$ cat config.mk
export PLATFORM = asap7
export DESIGN_NAME = axi4_write_arbiter
export DESIGN_NICKNAME = d
export VERILOG_FILES = /design/src/rtl/axi4_write_arbiter_pkg.sv /design/src/rtl/axi4_rr_grant.sv /design/src/rtl/axi4_write_arbiter.sv
export SDC_FILE = /design/constraint.sdc
export NUM_CORES = 1
export LEC_CHECK = 0
export BUFFER_PORTS_ARGS = -buffer_cell BUFx2_ASAP7_75t_R
export CAP_MARGIN = 40
export CELL_PAD_IN_SITES_DETAIL_PLACEMENT = 2
export CELL_PAD_IN_SITES_GLOBAL_PLACEMENT = 2
export CORE_MARGIN = 2
export CORE_UTILIZATION = 18
export CORNER = WC
export CTS_CLUSTER_DIAMETER = 8
export DETAILED_ROUTE_END_ITERATION = 16
export PLACE_DENSITY_LB_ADDON = 0.1
export SETUP_SLACK_MARGIN = 20.0
export SYNTH_ARGS = -nofsm -noshare
export SYNTH_HDL_FRONTEND = slang
export SYNTH_SLANG_ARGS = --single-unit
$ cat constraint.sdc
# times in ps, capacitances in fF
create_clock -name aclk -period 444 [get_ports aclk]
set_clock_uncertainty 10 [all_clocks]
set_input_delay 66.6 -clock aclk [delete_from_list [all_inputs] [get_ports aclk]]
set_output_delay 66.6 -clock aclk [all_outputs]
set_load 1 [all_outputs]
$ cat src/rtl/axi4_write_arbiter_pkg.sv
// Shared widths, AXI4 field encodings and arbiter state encoding for the
// 2:1 AXI4 write-channel arbiter.
package axi4_write_arbiter_pkg;

   localparam int ADDRESS_WIDTH     = 16;
   localparam int DATA_WIDTH        = 32;
   localparam int STROBE_WIDTH      = DATA_WIDTH / 8;
   localparam int ID_WIDTH          = 4;
   localparam int LENGTH            = 8;
   localparam int NO_OF_ARB_MASTERS = 2;

   typedef enum logic [1:0] {
      BURST_FIXED = 2'b00,
      BURST_INCR  = 2'b01,
      BURST_WRAP  = 2'b10,
      BURST_RSVD  = 2'b11
   } awburst_e;

   typedef enum logic [2:0] {
      SIZE_1B   = 3'b000,
      SIZE_2B   = 3'b001,
      SIZE_4B   = 3'b010,
      SIZE_8B   = 3'b011,
      SIZE_16B  = 3'b100,
      SIZE_32B  = 3'b101,
      SIZE_64B  = 3'b110,
      SIZE_128B = 3'b111
   } awsize_e;

   typedef enum logic [1:0] {
      RESP_OKAY   = 2'b00,
      RESP_EXOKAY = 2'b01,
      RESP_SLVERR = 2'b10,
      RESP_DECERR = 2'b11
   } bresp_e;

   typedef enum logic [1:0] {
      IDLE = 2'b00,
      ADDR = 2'b01,
      DATA = 2'b10,
      RESP = 2'b11
   } arb_state_e;

endpackage

$ cat src/rtl/axi4_rr_grant.sv
// Two-requester round-robin picker: one-hot grant from the request vector and
// a priority pointer that moves to the other master on each release pulse.
module axi4_rr_grant (
   input  logic       aclk,
   input  logic       aresetn,
   input  logic [1:0] req,
   input  logic       rel,
   input  logic       owner,
   output logic [1:0] grant
);

   logic rr_ptr_r;

   // Pointer only breaks ties; a lone requester always wins.
   always_comb begin
      grant = 2'b00;
      if (req == 2'b11) begin
         grant = rr_ptr_r ? 2'b10 : 2'b01;
      end else begin
         grant = req;
      end
   end

   // Priority pointer update on release of the current owner.
   always_ff @(posedge aclk or negedge aresetn) begin
      if (!aresetn) begin
         rr_ptr_r <= 1'b0;
      end else if (rel) begin
         rr_ptr_r <= ~owner;
      end else begin
         rr_ptr_r <= rr_ptr_r;
      end
   end

endmodule

$ cat src/rtl/axi4_write_arbiter.sv
// 2:1 AXI4 write arbiter, one outstanding write, grant held from AW to B.
// Optional WLAST regeneration/check: define AXI4_WRITE_ARB_WLAST_CHECK_EN.
module axi4_write_arbiter #(
   parameter int ADDRESS_WIDTH = axi4_write_arbiter_pkg::ADDRESS_WIDTH,
   parameter int DATA_WIDTH    = axi4_write_arbiter_pkg::DATA_WIDTH,
   parameter int STROBE_WIDTH  = DATA_WIDTH / 8,
   parameter int ID_WIDTH      = axi4_write_arbiter_pkg::ID_WIDTH,
   parameter int LENGTH        = axi4_write_arbiter_pkg::LENGTH,
   localparam int NM           = axi4_write_arbiter_pkg::NO_OF_ARB_MASTERS,
   localparam int AW_W         = ID_WIDTH + ADDRESS_WIDTH + LENGTH + 3 + 2,
   localparam int W_W          = DATA_WIDTH + STROBE_WIDTH + 1,
   localparam int B_W          = ID_WIDTH + 2
) (
   input  logic                     aclk,
   input  logic                     aresetn,
   input  logic [NM-1:0]            m_awvalid,
   output logic [NM-1:0]            m_awready,
   input  logic [NM-1:0][AW_W-1:0]  m_aw_payload,
   input  logic [NM-1:0]            m_wvalid,
   output logic [NM-1:0]            m_wready,
   input  logic [NM-1:0][W_W-1:0]   m_w_payload,
   output logic [NM-1:0]            m_bvalid,
   input  logic [NM-1:0]            m_bready,
   output logic [B_W-1:0]           m_b_payload,
   output logic                     s_awvalid,
   input  logic                     s_awready,
   output logic [AW_W-1:0]          s_aw_payload,
   output logic                     s_wvalid,
   input  logic                     s_wready,
   output logic [W_W-1:0]           s_w_payload,
   input  logic                     s_bvalid,
   output logic                     s_bready,
   input  logic [B_W-1:0]           s_b_payload,
   output logic [NM-1:0]            grant,
   output logic                     err_wlast
);

   import axi4_write_arbiter_pkg::*;

   arb_state_e        state_r;
   logic [NM-1:0]     grant_r;
   logic [LENGTH-1:0] beat_cnt_r;
   logic [NM-1:0]     rr_grant_s;
   logic              gidx_s;
   logic              aw_hs_s;
   logic              w_hs_s;
   logic              b_hs_s;
   logic              last_beat_s;
   logic              m_wlast_s;
   logic              s_wlast_s;
   logic [LENGTH-1:0] awlen_s;

   axi4_rr_grant u_rr_grant (
      .aclk    (aclk),
      .aresetn (aresetn),
      .req     (m_awvalid),
      .rel     (b_hs_s),
      .owner   (gidx_s),
      .grant   (rr_grant_s)
   );

   assign gidx_s      = grant_r[1];
   assign awlen_s     = m_aw_payload[gidx_s][LENGTH+4:5];
   assign m_wlast_s   = m_w_payload[gidx_s][0];
   assign last_beat_s = (beat_cnt_r == {LENGTH{1'b0}});

   // Channel muxes are qualified by state so nothing leaks outside its phase.
   assign s_awvalid    = (state_r == ADDR) & m_awvalid[gidx_s];
   assign m_awready    = (state_r == ADDR) ? (grant_r & {NM{s_awready}}) : {NM{1'b0}};
   assign s_aw_payload = m_aw_payload[gidx_s];
   assign s_wvalid     = (state_r == DATA) & m_wvalid[gidx_s];
   assign m_wready     = (state_r == DATA) ? (grant_r & {NM{s_wready}}) : {NM{1'b0}};
   assign s_w_payload  = {m_w_payload[gidx_s][W_W-1:1], s_wlast_s};
   assign m_bvalid     = (state_r == RESP) ? (grant_r & {NM{s_bvalid}}) : {NM{1'b0}};
   assign s_bready     = (state_r == RESP) & m_bready[gidx_s];
   assign m_b_payload  = s_b_payload;
   assign grant        = grant_r;

   assign aw_hs_s = s_awvalid & s_awready;
   assign w_hs_s  = s_wvalid & s_wready;
   assign b_hs_s  = s_bvalid & s_bready;

   // Arbitration FSM: grant taken in IDLE, released on the B handshake.
   always_ff @(posedge aclk or negedge aresetn) begin
      if (!aresetn) begin
         state_r    <= IDLE;
         grant_r    <= {NM{1'b0}};
         beat_cnt_r <= {LENGTH{1'b0}};
      end else begin
         case (state_r)
            IDLE: begin
               if (|m_awvalid) begin
                  grant_r <= rr_grant_s;
                  state_r <= ADDR;
               end
            end
            ADDR: begin
               if (aw_hs_s) begin
                  beat_cnt_r <= awlen_s;
                  state_r    <= DATA;
               end
            end
            DATA: begin
               if (w_hs_s) begin
                  if (last_beat_s) begin
                     state_r <= RESP;
                  end else begin
                     beat_cnt_r <= beat_cnt_r - LENGTH'(1);
                  end
               end
            end
            RESP: begin
               if (b_hs_s) begin
                  grant_r <= {NM{1'b0}};
                  state_r <= IDLE;
               end
            end
            default: begin
               grant_r <= {NM{1'b0}};
               state_r <= IDLE;
            end
         endcase
      end
   end

`ifdef AXI4_WRITE_ARB_WLAST_CHECK_EN
   logic err_wlast_r;

   // Burst end comes from the beat counter; master wlast is only checked.
   assign s_wlast_s = last_beat_s;
   assign err_wlast = err_wlast_r;

   // One-cycle flag for any accepted beat whose wlast disagrees with the count.
   always_ff @(posedge aclk or negedge aresetn) begin
      if (!aresetn) begin
         err_wlast_r <= 1'b0;
      end else begin
         err_wlast_r <= w_hs_s & (m_wlast_s != last_beat_s);
      end
   end
`else
   assign s_wlast_s = m_wlast_s;
   assign err_wlast = 1'b0;
`endif

endmodule

==> flow_summary.yaml, run 1 <==
flow_run:
  cap_violations: 0
sta:
  slew-limit-headroom: 0.6924
  rsz0062_at_grt: "true"
  worst-slew-pin-transition_ps: 98.43
  min_period_ps: 454.1
  setup_viol: 59
  hold_viol: 0
  fin_crit_sh: 1.023
  finalMaxSlewViolations: 0
  max_freq_mhz: 2202
  worst_slack_ps: -10.13
clocking:
  clk_pin_slew_ps: 30
  htree_levels: 1
  clock_latency_ps: 73
  cts-root-buf: "BUFx4"
  numClockSinks: 13
  cts_buffers: 3
  clockBufferDepth: 2
  cts_tree: "built"
detailed_routing:
  drt-initial-drc-count: 51
  drtPass1Iterations: 4
  drc_errors: 0
  vias_per_cell: 5.838
  routed_wl_mm: 1.733
  vias: 3713
  avgRoutedWirePerCell_microns: 2.725
  drt.antenna.violating_nets: 0
synthesis:
  synth_area_leader_cell: "AO21x1"
  synth_cell_types: 29
  synth.yosys.seq_area_share: 0.1727
  synth.area.top_cells: "AO21x1 (27%), AND2x2 (25%), DFFASRHQNx1 (17%)"
  synth_area_sq_um: 28.53
  ys_seq_elements: 13
  synth_top_area_frac: 0.2698
  ys_warn_count: 1
  avgSynthCellArea_sq_um: 0.1030
  synthCells: 277
critical_path:
  path_max_fanout: 6
  ff2ff_path_depth: 9
  worst_ep_arrival_time_ps: 378
  worstSetupStartpointType: "register"
  crit_end: "s_aw_payload[23]"
  worstPathRequired_ps: 367
  worstSetupStartpoint: "grant[1]$_DFFE_PN0P_"
  r2r_setup_slack_ps: -6
  reg2reg_to: "beat_cnt_r[7]$_DFFE_PN0P_"
  timing.rr.start: "grant[1]$_DFFE_PN0P_"
  crit_type: "register to primary output"
  end_kind: "primary output"
outcome:
  violations: "negative setup slack"
  outcome: "finished with violations"
finish:
  fillers: 1042
  drive_gt1_frac: 0.7059
  fin_cells: 636
  fin_nets: 702
  utilization: 0.3649
  synthToLayoutAreaGrowth_pct: 98.98
  antennaDiodeCount: 0
floorplan:
  start_util: 0.1834
  die-area_sq_um: 275.2
  ioPinCount: 245
  std_cell_rows: 46
  core-area_sq_um: 155.6
  fp.dieH_microns: 16.59
  fp.dieW_microns: 16.59
place:
  io_buffers: 231
  gp_congestion: 0.5758
  dp.cells: 599
  place_worst_setup_slack_ps: 11.68
  post-dp-hpwl_mm: 1.462
power:
  p_leak_nw: 752.2
  p_per_area_mw_per_mm2: 10330
  vdd_ir_drop_max_mv: 2.040
min_path:
  hp-class: "primary input to async pin"
global_routing:
  grt_max_degree: 25
  gr-total-overflow: 0
  grt_usage: 0.07292
  grt_pass1_vias: 4072
  grt_pass1_wl_mm: 2.464
## cell families after synthesis
group                  count (synthesis)  share of synthesized area
AND/OR/NAND/NOR                      107                     0.3393
flip-flops                            13                     0.1727
AO/OA/AOI/OAI                        115                     0.3838
other                                  2                   0.003066
buffers and inverters                 40                     0.1012
## Yosys cell counts
master and count:
AO21x1 88, AND2x2 82, BUFx2 28, DFFASRHQNx1 13, AND3x1 9, OAI21x1 7, AOI21x1 6, INVx1 6
NAND2x1 5, NOR2x1 4, OA211x2 3, AND4x1 2, AO21x2 2, AO32x1 2, AOI22x1 2, BUFx3 2
BUFx6f 2, INVx2 2, OA21x2 2, AND3x2 1, AND5x2 1, AO22x1 1, AOI211x1 1, NAND3x1 1
OAI22x1 1, OR2x2 1, OR3x1 1, TIEHIx1 1, TIELOx1 1
## per-stage QoR
stage	hold WS, ps	total power, mW	TNS, ps	area (sq um)
3_3_place_gp	75.59	0.4247	0	47.68
4_1_cts	11.99	0.5687	-245.0	54.95
6_report	10.33	0.5863	-205.0	56.77
2_1_floorplan	28.35	0.3100	0	29.06
5_1_grt	13.16	0.6147	-1069	56.77
3_5_place_dp	75.32	0.4274	0	47.68
## sequential cells by signal, summed over array words and instances, names as in the netlist
signal               cells
u_rr_grant.rr_ptr_r      1
grant                    2
beat_cnt_r               8
state_r                  2
## final cells by class
cell class                      count  area [sq um]  share of cell area
Timing Repair Buffer              283         24.87              0.4381
Multi-Input combinational cell    222         22.73              0.4004
Sequential cell                    13         4.928             0.08680
Tap cell                           92         2.683             0.04725
Tie cell                           14        0.6124             0.01079
Clock buffer                        4        0.5103            0.008988
Inverter                            8        0.4374            0.007704
## layer usage
layer,wire length (microns),vias up,share of wire,track usage
M1,-,1454,-,-
M5,214,8,0.12,0.05415
M7,0,-,0,0
M2,501,1789,0.29,0.1090
M4,405,140,0.23,0.09404
M6,1,0,0.00058,0.0004446
M3,610,322,0.35,0.1126
## how the worst min path moves through the flow
stage / cells past startpoint / start / end / slack [ps]
after floorplan: 0 / aresetn / beat_cnt_r[0]$_DFFE_PN0P_ / 28
after global placement: 1 / aresetn / beat_cnt_r[2]$_DFFE_PN0P_ / 76
after detailed placement: 1 / aresetn / beat_cnt_r[1]$_DFFE_PN0P_ / 75
after CTS: 2 / aresetn / beat_cnt_r[1]$_DFFE_PN0P_ / 12
after global routing: 2 / aresetn / beat_cnt_r[0]$_DFFE_PN0P_ / 13
final: 2 / aresetn / beat_cnt_r[0]$_DFFE_PN0P_ / 10
## worst max-delay path, stage by stage, from the launching register on
cell and delay (ps):
DFFASRHQNx1 110, BUFx3 43, BUFx6f 29, BUFx6f 30
AND2x2 31, AO21x1 33, BUFx3 29
## where the power goes
part           switching (mW)  internal, mW  leakage [nW]
Sequential             0.0103        0.0453          31.0
Combinational           0.202         0.301           712
Clock                  0.0104        0.0169          9.19
## cells in the final DEF (no fill, tap or decap), drive strengths merged, types with 3 or more instances in the layout
master / n
AOI21: 6
DFFASRHQN: 13
INV: 8
AO21: 90
OA211: 3
AND2: 82
OAI21: 7
BUF: 287
NAND2: 5
AND3: 10
NOR2: 4
TIEHI: 13
## what timing repair did
| item | in CTS | in global routing |
|---|---|---|
| resized for setup | 149 | 26 |
| hold buffers | 1 | 0 |
| endpoints found under the hold margin | 13 | 0 |
| setup buffers | 19 | 5 |
| pin swaps | 17 | 20 |
| gates cloned | 6 | 2 |
| endpoints found under the setup margin | 85 | 92 |
Power figures use the tool's default switching activity.
==> run 2, diff against run 1 <==
Settings changed: MAX_ROUTING_LAYER set to M5.
==> run 2 against run 1 <==
Effect of this change: the run still ends with negative setup slack unresolved; power shrank 11%; core utilization shrank 2.4 points; final area shrank 6.7%; via count shrank 1.6%; clock power shrank 2%; cell count shrank 1.9%; critical path type unchanged; count of clock-buffer cells in the layout is the same; fmax grew 0.50%; first-iteration DRC count shrank 5.9%; critical path depth is the same; non-clock buffer count shrank 12; sequential power is essentially flat.
==> flow_summary.yaml, run 2 (synthesis gave the netlist of run 1 again) <==
outcome:
  outcome: "finished with violations"
  violations: "negative setup slack"
sta:
  hold_viol: 0
  setup_viol: 21
  rsz0062_at_grt: "true"
  setup_tns_ps: -38.06
  worst-slew-pin-transition_ps: 101.5
  max_freq_mhz: 2213
  worst_hold_slack_ps: 12.64
  fin_crit_sh: 1.018
  min_period_ps: 451.9
  finalMaxSlewViolations: 0
  slew-limit-headroom: 0.6830
  worst_slack_ps: -7.872
critical_path:
  crit_type: "register to primary output"
  path_max_fanout: 3
  worstSetupStartpointType: "register"
  end_kind: "primary output"
  crit_buf_inv: 3
  cp_cell_sequence: "BUFx3 > BUFx6f > AND2x4 > AO21x1 > AND2x2 > BUFx3"
  cpLargestDelayFamily: "flip-flops"
  critPathMaxStageDelay_ps: 109
  worstPathRequired_ps: 367
  slowest_stage: "DFFASRHQNx1"
  crit_top_cell: "BUFx3"
  worst_ep_arrival_time_ps: 375
  r2r_setup_slack_ps: -5
floorplan:
  fp.dieH_microns: 16.59
  std_cell_rows: 46
  ioPinCount: 245
  die-area_sq_um: 275.2
  start_util: 0.1834
  core-area_sq_um: 155.6
  fp.dieW_microns: 16.59
power:
  p_leak_nw: 651.0
  intPower_mw: 0.3132
  switchingPower_mw: 0.2067
  p_comb_frac: 0.842
  power_frac_seq: 0.107
  swShare: 0.3971
  clkPwrFrac: 0.052
  vdd_ir_drop_max_mv: 1.502
  p_total_mw: 0.5206
  p_per_area_mw_per_mm2: 9826
clocking:
  clockBufferDepth: 2
  cts-root-buf: "BUFx4"
  clk_pin_slew_ps: 29
  cts_tree: "built"
  clock_latency_ps: 71
  cts_buffers: 3
  htree_levels: 1
  numClockSinks: 13
detailed_routing:
  drt-initial-drc-count: 48
  vias_per_cell: 5.857
  route.m4.wl_microns: 351
  routed_wl_mm: 1.639
  drtPass1Iterations: 4
  drt.antenna.violating_nets: 0
  drc_errors: 0
  vias: 3655
  highest_layer: "M5"
  avgRoutedWirePerCell_microns: 2.627
  wl_m3_microns: 600
  wl_m2_microns: 494
flow_run:
  cap_violations: 0
place:
  gp_congestion: 0.6458
  io_buffers: 231
  dp.cells: 597
  post-dp-hpwl_mm: 1.426
finish:
  largest_reg_flops: 8
  synthToLayoutAreaGrowth_pct: 85.69
  drive_gt1_frac: 0.7011
  utilization: 0.3405
  final_cell_mix: "BUFx2 (219), AO21x1 (87), AND2x2 (65)"
  final_common_cell: "BUFx2"
  antennaDiodeCount: 0
  fin_cells: 624
  fin_nets: 690
  top_register: "beat_cnt_r"
global_routing:
  grt_max_degree: 25
  grt_pass1_vias: 4023
  grt_usage: 0.09097
  grt_pass1_wl_mm: 2.373
  gr-total-overflow: 0
min_path:
  hp-class: "primary input to async pin"
[run 2: worst reg2reg max path: stages (launching register included)]
cell and delay [ps]:
DFFASRHQNx1 109, BUFx3 47, BUFx6f 28, AND2x4 25, AO21x1 36, AO21x1 40, AND3x4 46, BUFx6f 34
AOI21x1 17, AO21x1 28
[run 2: power by group through the flow]
stage / logic (mW) / registers (mW) / clock network (mW)
finish: 0.438 / 0.0556 / 0.0268
global route: 0.465 / 0.0566 / 0.0284
CTS: 0.438 / 0.0557 / 0.0274
detailed placement: 0.366 / 0.0576 / 0
global placement: 0.364 / 0.0577 / 0
floorplan: 0.253 / 0.0571 / 0
[run 2: final cells by class]
type | instances | area, sq um
fill | 1041 | 102.6
clock buffer | 4 | 0.5103
tap | 92 | 2.683
timing repair buffer | 271 | 21.88
tie | 14 | 0.6124
multi-input combinational | 222 | 21.93
inverter | 8 | 0.4374
sequential | 13 | 4.928
[run 2: through the flow]
step	worst slack [ps]	cell area (sq um)
6_report	-7.872	52.98
5_1_grt	-18.38	52.98
4_1_cts	-7.490	52.31
3_5_place_dp	2.237	47.49
3_3_place_gp	8.722	47.49
2_1_floorplan	38.96	29.06
[run 2: final timing paths]
path,depth (start not counted),start,endpoint
worst max-delay path,6,grant[1]$_DFFE_PN0P_,s_wvalid
worst min-delay path,2,aresetn,beat_cnt_r[7]$_DFFE_PN0P_
worst max register to register,9,grant[1]$_DFFE_PN0P_,beat_cnt_r[7]$_DFFE_PN0P_
worst min register to register,2,u_rr_grant.rr_ptr_r$_DFFE_PN0P_,u_rr_grant.rr_ptr_r$_DFFE_PN0P_
max in group asynchronous,2,aresetn,grant[0]$_DFFE_PN0P_
min in group aclk,3,s_bvalid,state_r[1]$_DFFE_PN0P_
[run 2: what timing repair did]
action                                  CTS  global route
hold buffers                              1             0
cloned                                    4             0
endpoints found under the setup margin   83            91
setup buffers                            15             3
pin swaps                                10             6
resized for setup                        77            18
endpoints found under the hold margin    13             0
[run 2: routing by layer]
metal | vias up | track usage
M7 | - | -
M6 | 0 | -
M5 | 0 | 0.04792
M4 | 143 | 0.07733
M3 | 313 | 0.1141
M2 | 1770 | 0.1131
M1 | 1429 | -
==> run 3, diff against run 2 <==
Settings changed: CORE_MARGIN 2 to 1.5, SKIP_LAST_GASP set to 1.
==> run 3 against run 2 <==
Effect of this change: the flow still finishes with violations (negative setup slack); sequential share of layout area down 0.54 points; count of clock-buffer cells in the layout did not move; cell count is 1.6% higher; sequential power grew 0.9%; first-iteration DRC count decreased by 13%; global-route usage increased by 0.76 points; register-to-register slack better by 20 ps.
==> flow_summary.yaml, run 3 (synthesis gave the netlist of run 1 again) <==
outcome:
  outcome: "finished with violations"
  violations: "negative setup slack"
critical_path:
  cpLargestDelayFamily: "buffers and inverters"
  timing.rr.start: "grant[1]$_DFFE_PN0P_"
  crit_top_cell: "BUFx12f"
  ff2ff_path_depth: 9
  crit_type: "register to primary output"
  worstSetupStartpointType: "register"
  path_max_fanout: 9
  r2r_setup_slack_ps: 15
  crit_buf_inv: 4
  critPathMaxStageDelay_ps: 103
  worst_ep_arrival_time_ps: 385
  reg2reg_to: "grant[0]$_DFFE_PN0P_"
  slowest_stage: "DFFASRHQNx1"
  cp_cell_sequence: "BUFx3 > BUFx12f > BUFx12f > AND2x2 > AO21x1 > BUFx2"
  worstPathRequired_ps: 367
  end_kind: "primary output"
floorplan:
  core-area_sq_um: 155.6
  fp.dieW_microns: 15.59
  die-area_sq_um: 243.0
  std_cell_rows: 46
  start_util: 0.1834
  fp.dieH_microns: 15.59
  ioPinCount: 245
min_path:
  hp-class: "primary input to async pin"
clocking:
  clk_pin_slew_ps: 28
  cts-root-buf: "BUFx4"
  htree_levels: 1
  clockBufferDepth: 2
  cts_buffers: 3
  clock_latency_ps: 71
  cts_tree: "built"
  numClockSinks: 13
detailed_routing:
  route.m4.wl_microns: 308
  vias: 3748
  wl_m2_microns: 550
  drtPass1Iterations: 2
  drt-initial-drc-count: 42
  drc_errors: 0
  routed_wl_mm: 1.666
  vias_per_cell: 5.912
  avgRoutedWirePerCell_microns: 2.628
  wl_m3_microns: 653
  drt.antenna.violating_nets: 0
finish:
  antennaDiodeCount: 0
  largest_reg_flops: 8
  fin_nets: 700
  final_cell_mix: "BUFx2 (209), AO21x1 (88), BUFx3 (54)"
  drive_gt1_frac: 0.7048
  fin_cells: 634
  design_area_sq_um: 56.24
  final_common_cell: "BUFx2"
  synthToLayoutAreaGrowth_pct: 97.09
  top_register: "beat_cnt_r"
power:
  p_per_area_mw_per_mm2: 10150
  p_leak_nw: 724.7
  vdd_ir_drop_max_mv: 1.649
  p_total_mw: 0.5707
sta:
  finalMaxSlewViolations: 0
  worst_slack_ps: -17.51
  worst-slew-pin-transition_ps: 100.3
  min_period_ps: 461.5
  rsz0062_at_grt: "true"
  hold_viol: 0
  fin_crit_sh: 1.039
  worst_hold_slack_ps: 11.87
  slew-limit-headroom: 0.6865
  setup_viol: 57
  max_freq_mhz: 2167
place:
  place_worst_setup_slack_ps: 7.708
  placed_area_sq_um: 47.57
  io_buffers: 231
  post-dp-hpwl_mm: 1.347
  gp_congestion: 0.6804
  dp.cells: 598
global_routing:
  gr-total-overflow: 0
  grt_pass1_wl_mm: 2.271
  grt_pass1_vias: 4011
  grt_max_degree: 45
  grt_usage: 0.09856
flow_run:
  cap_violations: 0
==> run 3: cell count changes in the layout (fill, tap and decap cells not counted) <==
| cell | change |
|---|---|
| BUFx12f | +8 |
| BUFx6f | -2 |
| BUFx10 | -1 |
| BUFx4f | -1 |
| AND2x2 | -19 |
| AND2x4 | +19 |
| AO21x2 | -1 |
| AO21x1 | +1 |
| BUFx2 | -10 |
| BUFx3 | +16 |
==> run 3: worst reg2reg max path, stage by stage (launching register included) <==
cell and delay [ps]:
DFFASRHQNx1 103, BUFx3 46, BUFx6f 37, AND2x4 31, AO21x1 36, BUFx3 35
NAND3x2 24, OAI21x1 35, NOR2x1 21, AO21x1 26
==> run 3: routing by layer <==
metal | track usage | up-vias | part of all wire
M1 | - | 1449 | -
M2 | 0.1321 | 1840 | 0.33
M3 | 0.1298 | 332 | 0.39
M4 | 0.07632 | 127 | 0.18
M5 | 0.04084 | 0 | 0.092
M6 | - | 0 | 0
M7 | - | - | 0
==> run 3: layout make-up <==
cell class                      count  area, sq um
Sequential cell                    13        4.928
Fill cell                        1045        99.36
Tap cell                           92        2.683
Timing Repair Buffer              281        24.17
Multi-Input combinational cell    222        23.02
Clock buffer                        4       0.3791
Inverter                            8       0.4374
Tie cell                           14       0.6124
==> run 3: how the worst max path moves through the flow <==
stage,start,end,slack (ps),cells past startpoint
after floorplan,beat_cnt_r[4]$_DFFE_PN0P_,beat_cnt_r[4]$_DFFE_PN0P_,39,7
after global placement,grant[1]$_DFFE_PN0P_,grant[0]$_DFFE_PN0P_,19,7
after detailed placement,grant[1]$_DFFE_PN0P_,grant[1]$_DFFE_PN0P_,8,7
after CTS,grant[1]$_DFFE_PN0P_,s_aw_payload[7],-9,5
after global routing,grant[1]$_DFFE_PN0P_,s_w_payload[6],-29,6
final,grant[1]$_DFFE_PN0P_,s_w_payload[24],-18,6
==> run 3: repair_timing <==
item                                   CTS  global route
endpoints found under the hold margin   13             0
hold buffers                             1             0
resized for setup                       41           105
pin swaps                                4            32
setup endpoints to repair               85            89
gates cloned                             2             9
setup buffers                           15             7
==> run 3: report_power, final <==
part | total, mW | internal (mW) | switching, mW
clock | 0.0207 | 0.0112 | 0.00953
sequential | 0.0561 | 0.0453 | 0.0108
combinational | 0.494 | 0.290 | 0.203
total | 0.571 | 0.346 | 0.223
==> run 3: per-stage QoR <==
step             util  TNS, ps
6_report       0.3614   -818.4
3_5_place_dp   0.3058        0
5_1_grt        0.3614    -1515
2_1_floorplan       -        0
3_3_place_gp   0.3058        0
4_1_cts        0.3262   -195.3
